[src/rtl/sipo_frame_ctrl.sv]
// sipo_frame_ctrl: serial-in parallel-out frame controller.
// Detects frame start, shifts W bits MSB-first, and hands each completed word
// to a valid/ready consumer through a single-entry holding register.
// Optional feature: define SIPO_FRAME_PARITY_CHECK_EN to expect one trailing
// even-parity bit per frame and report parity_err alongside pdata.

module sipo_frame_ctrl #(
    parameter int unsigned W = 8
) (
    input  logic         clk,
    input  logic         rst,
    input  logic         sin,
    input  logic         sin_valid,
    input  logic         frame_start,
    input  logic         out_ready,
    input  logic         ovr_clr,
    output logic [W-1:0] pdata,
    output logic         pdata_valid,
    output logic         busy,
    output logic         overrun,
    output logic         parity_err
);

    localparam int unsigned   CW       = $clog2(W + 1);
    localparam logic [CW-1:0] LAST_CNT = CW'(W - 1);

`ifdef SIPO_FRAME_PARITY_CHECK_EN
    typedef enum logic [1:0] {
        IDLE   = 2'd0,
        SHIFT  = 2'd1,
        PARITY = 2'd2
    } state_t;
`else
    typedef enum logic [1:0] {
        IDLE  = 2'd0,
        SHIFT = 2'd1
    } state_t;
`endif

    state_t        state;
    logic [W-1:0]  shift_q;
    logic [CW-1:0] cnt;

    logic [W-1:0]  shift_nxt;
    logic [W-1:0]  word;
    logic          last_bit;
    logic          complete;
    logic          hold_free;
`ifdef SIPO_FRAME_PARITY_CHECK_EN
    logic          word_perr;
`endif

    // Next shift value, last-data-bit detect and frame completion strobe
    always_comb begin
        shift_nxt = {shift_q[W-2:0], sin};
        last_bit  = (state == SHIFT) && (cnt == LAST_CNT);
`ifdef SIPO_FRAME_PARITY_CHECK_EN
        // Word is already fully shifted; the current bit is the parity bit.
        // A frame_start on the parity bit is a resync, not a completion.
        complete  = sin_valid && (state == PARITY) && !frame_start;
        word      = shift_q;
        word_perr = ^{shift_q, sin};
`else
        complete  = sin_valid && last_bit;
        word      = shift_nxt;
`endif
        hold_free = !pdata_valid || out_ready;
    end

    // Frame FSM: start detect, bit counting, resync and completion
    always_ff @(posedge clk) begin
        if (rst) begin
            state   <= IDLE;
            shift_q <= '0;
            cnt     <= '0;
        end else if (sin_valid) begin
            case (state)
                IDLE: begin
                    if (frame_start) begin
                        shift_q <= shift_nxt;
                        cnt     <= CW'(1);
                        state   <= SHIFT;
                    end
                end
                SHIFT: begin
                    shift_q <= shift_nxt;
                    if (last_bit) begin
                        // Final data bit wins over a coincident frame_start
                        cnt <= '0;
`ifdef SIPO_FRAME_PARITY_CHECK_EN
                        state <= PARITY;
`else
                        state <= IDLE;
`endif
                    end else if (frame_start) begin
                        // Resync: drop partial frame, this bit is bit 0
                        cnt <= CW'(1);
                    end else begin
                        cnt <= cnt + CW'(1);
                    end
                end
`ifdef SIPO_FRAME_PARITY_CHECK_EN
                PARITY: begin
                    if (frame_start) begin
                        shift_q <= shift_nxt;
                        cnt     <= CW'(1);
                        state   <= SHIFT;
                    end else begin
                        state <= IDLE;
                    end
                end
`endif
                default: begin
                    state <= IDLE;
                    cnt   <= '0;
                end
            endcase
        end
    end

    // Single-entry holding register with valid/ready handshake
    always_ff @(posedge clk) begin
        if (rst) begin
            pdata       <= '0;
            pdata_valid <= 1'b0;
        end else if (complete && hold_free) begin
            pdata       <= word;
            pdata_valid <= 1'b1;
        end else if (pdata_valid && out_ready) begin
            pdata_valid <= 1'b0;
        end
    end

    // Sticky overrun: set on a completion that finds the holder stalled
    always_ff @(posedge clk) begin
        if (rst) begin
            overrun <= 1'b0;
        end else if (complete && !hold_free) begin
            overrun <= 1'b1;
        end else if (ovr_clr) begin
            overrun <= 1'b0;
        end
    end

`ifdef SIPO_FRAME_PARITY_CHECK_EN
    // Parity error travels with the word it describes
    always_ff @(posedge clk) begin
        if (rst) begin
            parity_err <= 1'b0;
        end else if (complete && hold_free) begin
            parity_err <= word_perr;
        end
    end
`else
    assign parity_err = 1'b0;
`endif

    assign busy = (state != IDLE);

endmodule

[config.mk]
export PLATFORM = asap7
export DESIGN_NAME = sipo_frame_ctrl
export DESIGN_NICKNAME = d
export VERILOG_FILES = /design/src/rtl/sipo_frame_ctrl.sv
export SDC_FILE = /design/constraint.sdc
export NUM_CORES = 1
export LEC_CHECK = 0
export ABC_AREA = 1
export BUFFER_PORTS_ARGS = -buffer_cell BUFx2_ASAP7_75t_R
export CORE_MARGIN = 2.5
export CORE_UTILIZATION = 51
export CORNER = TC
export CTS_CLUSTER_DIAMETER = 5
export DETAILED_ROUTE_END_ITERATION = 7
export GPL_TIMING_DRIVEN = 1
export HOLD_SLACK_MARGIN = 8.0
export PLACE_DENSITY = 0.84
export SYNTH_ARGS = -nofsm -noshare
export SYNTH_HDL_FRONTEND = slang
export SYNTH_SLANG_ARGS = --single-unit
[constraint.sdc]
# times in ps, capacitances in fF
create_clock -name clk -period 240 [get_ports clk]
set_clock_uncertainty 15 [all_clocks]
set_input_delay 12 -clock clk [delete_from_list [all_inputs] [get_ports clk]]
set_output_delay 12 -clock clk [all_outputs]
set_load 5 [all_outputs]
==> impl_metrics.tcl, run 1 <==
set metrics [dict create \
    clk_path_buf_depth 2 \
    floorplan.die_area_sq_um 112 \
    gp_congestion 0.445 \
    max_slew.worst_pin.slew_ps 70.9 \
    outcome "finished, final reports clean" \
    vdd_drop_max_v 0.00494 \
    fmax_mhz 4260 \
    async_flop_share_pct 0 \
    io_pins 19 \
    fin_crit_ps 235 \
    postLayoutCellArea_sq_um 19.3 \
    wl_per_cell_microns 1.46 \
    leakage_uw 0.0165 \
    die-width_microns 10.6 \
    cp.arrival_ps 253 \
    start_util_pct 56.1 \
    holdPathEnd "overrun" \
    maxCapViolations 0 \
    via_per_inst 5.53 \
    tns_ps 0 \
    relSlewSlack_pct 77.8 \
    r2r_cells 6 \
    synth_nets 121 \
    grt_overflow 0 \
    dr.pass1.iters 2 \
    yosys_register_bits 22 \
    required_ps 259 \
    layout_commonest_cell "BUFx2" \
    drv_slew 0 \
    clock_latency_ps 49 \
    fp.coreArea_sq_um 28.3 \
    place_area_sq_um 18.1 \
    fin_nets 155 \
    grt.total_usage_pct 3.20 \
    synth_area_sq_um 15.8 \
    r2r_setup_slack_ps 5 \
    drt-initial-drc-count 9 \
    synthFlopType "DFFHQNx1" \
    postCtsSetupBuffers 0 \
    antennaDiodeCount 0 \
    grt_max_degree 13 \
    grt.busiest_layer "M2" \
    startpoint_type "flop" \
    power_density_mw_per_mm2 10200 \
    grt_pass1_wl_microns 472 \
    min-delay-start "rst" \
    fillers 138 \
    std_cell_rows 19 \
    mostFrequentLayoutCells "BUFx2 (32), DFFHQNx1 (22), INVx1 (20), OA21x2 (17)" \
    dieHeight_microns 10.6 \
    cts_buffers 3 \
    first_global_vias 1031 \
    worstPathCellList "INVx5 > NAND2x2 > NOR3x2 > NAND3x1 > BUFx2 > AOI21x1" \
    final_cells 185 \
    yosysSeqAreaShare_pct 40.5 \
    crit_type "flop to flop" \
    wl_microns 271 \
    ant_nets 0 \
    area_delta_synth_final_pct 21.9 \
    use_m3_pct 6.20 \
    yosys.cell_types.count 25 \
    r2r_start "state[0]" \
    final.period_utilization_pct 97.8 \
    cts_tree "done" \
    htree_levels 1 \
    synthCells 114 \
    dp.cells 169 \
    dp_hpwl_microns 217 \
    worstHoldPathCells 4 \
    clockRootBuffer "BUFx2" \
    clkTransAtPathRegs_ps 38 \
    post_cts_resized 0 \
    cpMaxStageDelayCell "DFFHQNx1" \
    grt_use_m2_pct 6.73 \
    rsz0062_at_grt "no" \
    route.detailed.drc 0 \
    report.power.total_uw 197 \
    hold_viol_final 0 \
    cp_max_fo 10 \
    min_path_type "input port to flop" \
    syn_area_per_cell_sq_um 0.139 \
    timing.rr.end "pdata[0]" \
    drive_above_1_share_pct 44.9 \
    end_kind "flop" \
    yosys_warnings 1 \
    port_buffers 17 \
    m4_usage_pct 1.73 \
    setup_violations 0 \
    cts.sinks 22 \
    vias 1023 \
    cpPeakStageDelay_ps 82 \
]
==> final cells by class <==
type	count	area, sq um	share of cell area, %
Multi-Input combinational cell	62	7.70	39.8
Sequential cell	22	6.42	33.2
Timing Repair Buffer	33	2.46	12.8
Inverter	25	1.25	6.49
Tap cell	38	1.11	5.74
Clock buffer	4	0.335	1.74
Tie cell	1	0.0437	0.226
==> report_power, final <==
part | total (uW) | switching, uW | internal, uW
clock | 53.8 | 33.3 | 20.5
sequential | 115 | 2.79 | 112
combinational | 28.6 | 15.9 | 12.6
total | 197 | 52.0 | 145
==> critical path: cells and delay by family (launching register included) <==
kind / cells / cell delay (ps)
AO/OA/AOI/OAI: 1 / 11
buffers and inverters: 2 / 38
AND/OR/NAND/NOR: 3 / 71
flip-flops: 1 / 82
==> flip-flops by register name, indices dropped and copies added (netlist names) <==
signal	cells
pdata_valid	1
pdata	8
shift_q	7
state	1
cnt	4
overrun	1
==> metrics by stage <==
step | worst slack [ps] | util, % | hold slack, ps
after CTS | 8.60 | 68.4 | 9.39
after global placement | 20.0 | 64.1 | 30.2
final | 5.36 | 68.4 | 9.51
after detailed placement | 15.1 | 64.1 | 30.6
after global routing | 0.469 | 68.4 | 10.8
after floorplan | 21.1 | - | 9.14
==> synthesized netlist by cell type, types with 2 or more instances <==
library cell   n  share of area [%]
DFFHQNx1      22                 40
INVx1         20                5.5
OA21x2        17                 11
AOI21x1       10                7.4
OAI21x1       10                7.4
NAND3x1        8                8.1
NOR2x1         4                2.2
BUFx2          2               0.92
BUFx6f         2                1.8
INVx2          2               0.74
NAND2x2        2                1.8
NOR2x2         2                1.8
==> worst max-delay path by stage <==
stage          startpoint          to
2_1_floorplan    state[0]    pdata[0]
3_3_place_gp     state[0]  shift_q[3]
3_5_place_dp     state[0]  shift_q[3]
4_1_cts          state[0]    pdata[0]
5_1_grt          state[0]    pdata[0]
6_report         state[0]    pdata[0]
==> cells by family after synthesis <==
kind of cell / Yosys count / share of synthesized area, %
AOI/OAI and AO/OA: 41 / 28.8
buffers and inverters: 29 / 10.7
DFF: 22 / 40.5
other: 1 / 0.276
and+or+nand+nor: 21 / 19.8
==> layer usage <==
| metal | wire length [microns] | vias to the layer above |
|---|---|---|
| M1 | - | 431 |
| M3 | 128 | 43 |
| M7 | 0 | - |
| M5 | 8 | 0 |
| M2 | 104 | 539 |
| M4 | 30 | 10 |
| M6 | 0 | 0 |
==> repair_timing <==
action	in CTS	in global routing
hold buffers	12	0
setup endpoints to repair	0	0
endpoints found under the hold margin	16	0
No activity file was read; power rests on OpenSTA's default activity.
==> inputs of run 2 (changes only) <==
==> constraint.sdc (replaced) <==
# times in ps, capacitances in fF
create_clock -name clk -period 226 [get_ports clk]
set_clock_uncertainty 15 [all_clocks]
set_input_delay 11.3 -clock clk [delete_from_list [all_inputs] [get_ports clk]]
set_output_delay 11.3 -clock clk [all_outputs]
set_load 5 [all_outputs]
==> run 2 against run 1 <==
Net effect: core utilization is 0.052 points lower; maximum frequency up 9.2%; setup slack better by 5.8 ps; clock power down 14%; count of clock-buffer cells in the layout is 1 lower; critical path depth is 2 lower; critical path type unchanged; largest cell class unchanged; largest power group unchanged.
==> impl_metrics.tcl, run 2 (synthesis results as in run 1) <==
set metrics [dict create \
    outcome "finished, final reports clean" \
    r2r_start "state[0]" \
    largestRegisters "pdata (8), shift_q (7), cnt (4)" \
    place_area_sq_um 18.2 \
    antennaDiodeCount 0 \
    layout_commonest_cell "BUFx2" \
    postCtsSetupBuffers 0 \
    required_ps 250 \
    via_per_inst 5.23 \
    grt_overflow 0 \
    dieHeight_microns 10.6 \
    max_slew.worst_pin.slew_ps 69.0 \
    start_util_pct 56.1 \
    postLayoutCellArea_sq_um 19.3 \
    startpoint_type "flop" \
    maxCapViolations 0 \
    gp_congestion 0.459 \
    p_int_uw 147 \
    setup_violations 0 \
    power.share.clock_pct 23.2 \
    dr.pass1.iters 2 \
    grt_max_degree 12 \
    fillers 145 \
    grt_pass1_wl_microns 444 \
    drt-initial-drc-count 13 \
    area_delta_synth_final_pct 21.8 \
    r2r_cells 4 \
    drv_slew 0 \
    drive_above_1_share_pct 45.6 \
    clk_path_buf_depth 2 \
    cts.sinks 22 \
    timing.rr.end "shift_q[0]" \
    final.period_utilization_pct 95.1 \
    io_pins 19 \
    leakage_uw 0.0165 \
    grt.total_usage_pct 3.03 \
    cts_buffers 3 \
    tns_ps 0 \
    mostFrequentLayoutCells "BUFx2 (32), DFFHQNx1 (21), INVx1 (20), OA21x2 (17)" \
    std_cell_rows 19 \
    netSwitchingPower_uw 52.2 \
    die-width_microns 10.6 \
    first_global_vias 989 \
    clockRootBuffer "BUFx2" \
    largest-register "pdata" \
    clock_latency_ps 47 \
    cp.arrival_ps 239 \
    cts_tree "done" \
    ant_nets 0 \
    vdd_drop_max_v 0.00575 \
    fin_nets 156 \
    dp_hpwl_microns 210 \
    worstHoldPathCells 4 \
    wl_microns 258 \
    r2r_setup_slack_ps 11 \
    rsz0062_at_grt "no" \
    min_path_type "input port to flop" \
    end_kind "flop" \
    switching_share_pct 26.2 \
    route.detailed.drc 0 \
    cp_max_fo 8 \
    whs_ps 11.6 \
    power_density_mw_per_mm2 10300 \
    crit_type "flop to flop" \
    vias 967 \
    hold_viol_final 0 \
    min-delay-start "rst" \
    combPwrFrac_pct 15.6 \
    floorplan.die_area_sq_um 112 \
    holdPathEnd "overrun" \
    htree_levels 1 \
    clkTransAtPathRegs_ps 35 \
    wl_per_cell_microns 1.39 \
    port_buffers 17 \
    largest_reg_flops 8 \
    fp.coreArea_sq_um 28.3 \
    fmax_mhz 4660 \
    p_seq_share_pct 61.1 \
    fin_crit_ps 215 \
    relSlewSlack_pct 78.5 \
]
## run 2: worst max path at each step
stage | start | slack [ps] | end
6_report | state[0] | 11 | shift_q[0]
5_1_grt | cnt[0] | 1 | pdata[1]
4_1_cts | cnt[1] | 6 | pdata[0]
3_5_place_dp | cnt[1] | 8 | pdata[5]
3_3_place_gp | cnt[1] | 8 | pdata[2]
2_1_floorplan | state[0] | 7 | pdata[0]
## run 2: power by group through the flow
stage / sequential, uW / combinational [uW] / clock [uW]
2_1_floorplan: 126 / 24.1 / 0
5_1_grt: 122 / 32.7 / 51.0
3_5_place_dp: 127 / 28.1 / 0
3_3_place_gp: 127 / 27.8 / 0
6_report: 122 / 31.2 / 46.3
4_1_cts: 122 / 31.3 / 47.1
## run 2: final cells by class
type                       count  area (sq um)  share of cell area (%)
multi-input combinational     62          7.70                    39.9
sequential                    22          6.43                    33.3
timing repair buffer          34          2.55                    13.2
inverter                      25          1.25                    6.50
tap                           38          1.11                    5.74
clock buffer                   3         0.219                    1.13
tie                            1        0.0437                   0.227
## run 2: routing by layer
metal	global-route usage [%]	up-vias	wire [microns]
M1	-	431	-
M2	5.88	493	95
M3	5.96	32	125
M4	1.81	11	27
M5	1.13	0	10
M6	0	0	0
M7	0	-	0
## run 2: worst max-delay path, cell delays in order, from the launching register on
cell and delay (ps):
DFFHQNx1 75, AO21x2 42, BUFx3 29, OA21x2 24, OA21x2 21
## run 2: metrics by stage
step	util, %	setup WS (ps)	total power (uW)	instances
2_1_floorplan	-	7.05	151	114
3_3_place_gp	64.4	8.28	155	170
3_5_place_dp	64.4	7.61	155	170
4_1_cts	68.3	5.67	200	185
5_1_grt	68.3	1.49	206	185
6_report	68.3	11.2	199	185
## run 2: what timing repair did
action | 4_1_cts | 5_1_grt
resized for setup | 0 | 1
hold endpoints to repair | 17 | 0
hold buffers | 12 | 0
endpoints found under the setup margin | 0 | 7
==> inputs of run 3 (changes only) <==
--- a/config.mk
+++ b/config.mk
@@ -15,6 +15,7 @@
 export GPL_TIMING_DRIVEN = 1
 export HOLD_SLACK_MARGIN = 8.0
 export PLACE_DENSITY = 0.84
+export SETUP_SLACK_MARGIN = 30.0
 export SYNTH_ARGS = -nofsm -noshare
 export SYNTH_HDL_FRONTEND = slang
 export SYNTH_SLANG_ARGS = --single-unit
==> run 3 against run 2 <==
Net effect: hold slack lost 1.2 ps; global-route usage grew 0.12 points; count of clock-buffer cells in the layout is 1 higher; flip-flop and latch count did not move; sequential share of layout area fell by 3.5 points; cell count increased by 8.6%; setup slack improved by 1.2 ps; largest cell class unchanged; maximum frequency is 0.56% higher; sequential power about the same.
==> impl_metrics.tcl, run 3 (synthesis results as in run 1) <==
set metrics [dict create \
    fin_util_pct 76.4 \
    fp.coreArea_sq_um 28.3 \
    final.period_utilization_pct 94.5 \
    wl_m3_microns 136 \
    crit_type "flop to flop" \
    grt.total_usage_pct 3.15 \
    layout_commonest_cell "BUFx2" \
    startpoint_type "flop" \
    drv_slew 0 \
    std_cell_rows 19 \
    r2r_start "state[0]" \
    fin_nets 171 \
    required_ps 246 \
    fin_crit_ps 214 \
    dp_hpwl_microns 204 \
    worstPathCellList "INVx5 > NAND2x2 > BUFx6f > NOR3x2 > NAND3x1 > AOI21x1" \
    gp_congestion 0.448 \
    power_density_mw_per_mm2 10300 \
    die-width_microns 10.6 \
    clock_latency_ps 50 \
    vdd_drop_max_v 0.00573 \
    crit_buf_inv 2 \
    area_delta_synth_final_pct 36.2 \
    min_path_type "input port to flop" \
    cts_tree "done" \
    start_util_pct 56.1 \
    leakage_uw 0.0195 \
    fin_ws_ps 12.4 \
    setup_violations 0 \
    port_buffers 17 \
    clkTransAtPathRegs_ps 40 \
    largestRegisters "pdata (8), shift_q (7), cnt (4)" \
    vias 1103 \
    m2Wirelength_microns 133 \
    startpoint "state[0]" \
    dr.pass1.iters 2 \
    relSlewSlack_pct 78.2 \
    clockRootBuffer "BUFx2" \
    antennaDiodeCount 0 \
    drt-initial-drc-count 11 \
    cpMaxStageDelayCell "DFFHQNx1" \
    end_kind "flop" \
    htree_levels 1 \
    rsz0062_at_grt "yes" \
    fmax_mhz 4680 \
    largest_reg_flops 8 \
    drive_above_1_share_pct 51.5 \
    grt_max_degree 13 \
    cpPeakStageDelay_ps 76 \
    wl_microns 309 \
    mostFrequentLayoutCells "BUFx2 (32), DFFHQNx1 (21), INVx1 (20), OA21x2 (17), BUFx3 (13)" \
    via_per_inst 5.49 \
    io_pins 19 \
    wl_per_cell_microns 1.54 \
    dieHeight_microns 10.6 \
    floorplan.die_area_sq_um 112 \
    hold_viol_final 0 \
    largest-register "pdata" \
    dp_slack_ps 12.5 \
    route.detailed.drc 0 \
    max_slew.worst_pin.slew_ps 69.9 \
    wl_m4_microns 31 \
    critPathTopFamily "flip-flops" \
    ant_nets 0 \
    cp_max_fo 5 \
    tns_ps 0 \
    final_cells 201 \
    cp.arrival_ps 233 \
    cts_buffers 3 \
    fillers 123 \
    min-delay-start "rst" \
    cts.sinks 22 \
    dp.cells 171 \
    first_global_vias 982 \
    clk_path_buf_depth 2 \
    report.power.total_uw 222 \
    maxCapViolations 0 \
    grt_overflow 0 \
    outcome "finished, final reports clean" \
    grt_pass1_wl_microns 454 \
]
==> run 3: cell count changes in the layout (fill, tap and decap cells not counted), sizes merged <==
cell	delta
BUF	+14
NAND3	+1
NOR3	+1
==> run 3: layout make-up <==
class                   count  area [sq um]  area share (%)
multi-input cells          64          8.41            39.0
flip-flops and latches     22          6.43            29.8
repair buffers             47          3.98            18.4
inverters                  25          1.27            5.88
well taps                  38          1.11            5.14
clock buffers               4         0.335            1.55
tie cells                   1        0.0437           0.203
==> run 3: path summary, 6_finish.rpt <==
kind | endpoint | slack, ps | cells after the start
worst max-delay path | pdata[6] | 12 | 6
worst min-delay path | pdata[2] | 10 | 5
worst max register to register | pdata[6] | 12 | 6
worst min register to register | cnt[3] | 46 | 1
==> run 3: per-layer routing <==
| layer | GRT usage [%] | share of wire [%] | vias to the layer above |
|---|---|---|---|
| M6 | 0 | 0 | 0 |
| M4 | 1.44 | 10 | 10 |
| M1 | - | - | 465 |
| M3 | 5.82 | 44 | 66 |
| M2 | 7.10 | 43 | 562 |
| M7 | 0 | 0 | - |
| M5 | 0.949 | 1.9 | 0 |
==> run 3: worst register-to-register path, delay by kind of cell, from the launching register on <==
family | cells | stage delay (ps)
DFF | 1 | 76
and+or+nand+nor | 3 | 58
buffers and inverters | 2 | 37
AOI/OAI and AO/OA | 1 | 14
==> run 3: power by group <==
part           total, uW  leakage, uW  internal (uW)  switching, uW
registers            122      0.00493            119           2.84
logic               41.7       0.0142           20.5           21.2
clock network       58.1     0.000341           21.8           36.3
==> run 3: repair_timing <==
action / 4_1_cts / 5_1_grt
endpoints found under the hold margin: 22 / 2
hold buffers: 12 / 1
gates cloned: 0 / 2
setup buffers: 5 / 6
pin swaps: 0 / 13
endpoints found under the setup margin: 19 / 23
gates resized for setup: 2 / 8
==> run 3: per-stage QoR <==
step / instance area, sq um / hold WS (ps)
finish: 21.6 / 10.4
detailed placement: 18.3 / 29.9
global route: 21.6 / 10.1
floorplan: 15.9 / 8.44
CTS: 20.1 / 11.0
global placement: 18.3 / 29.8
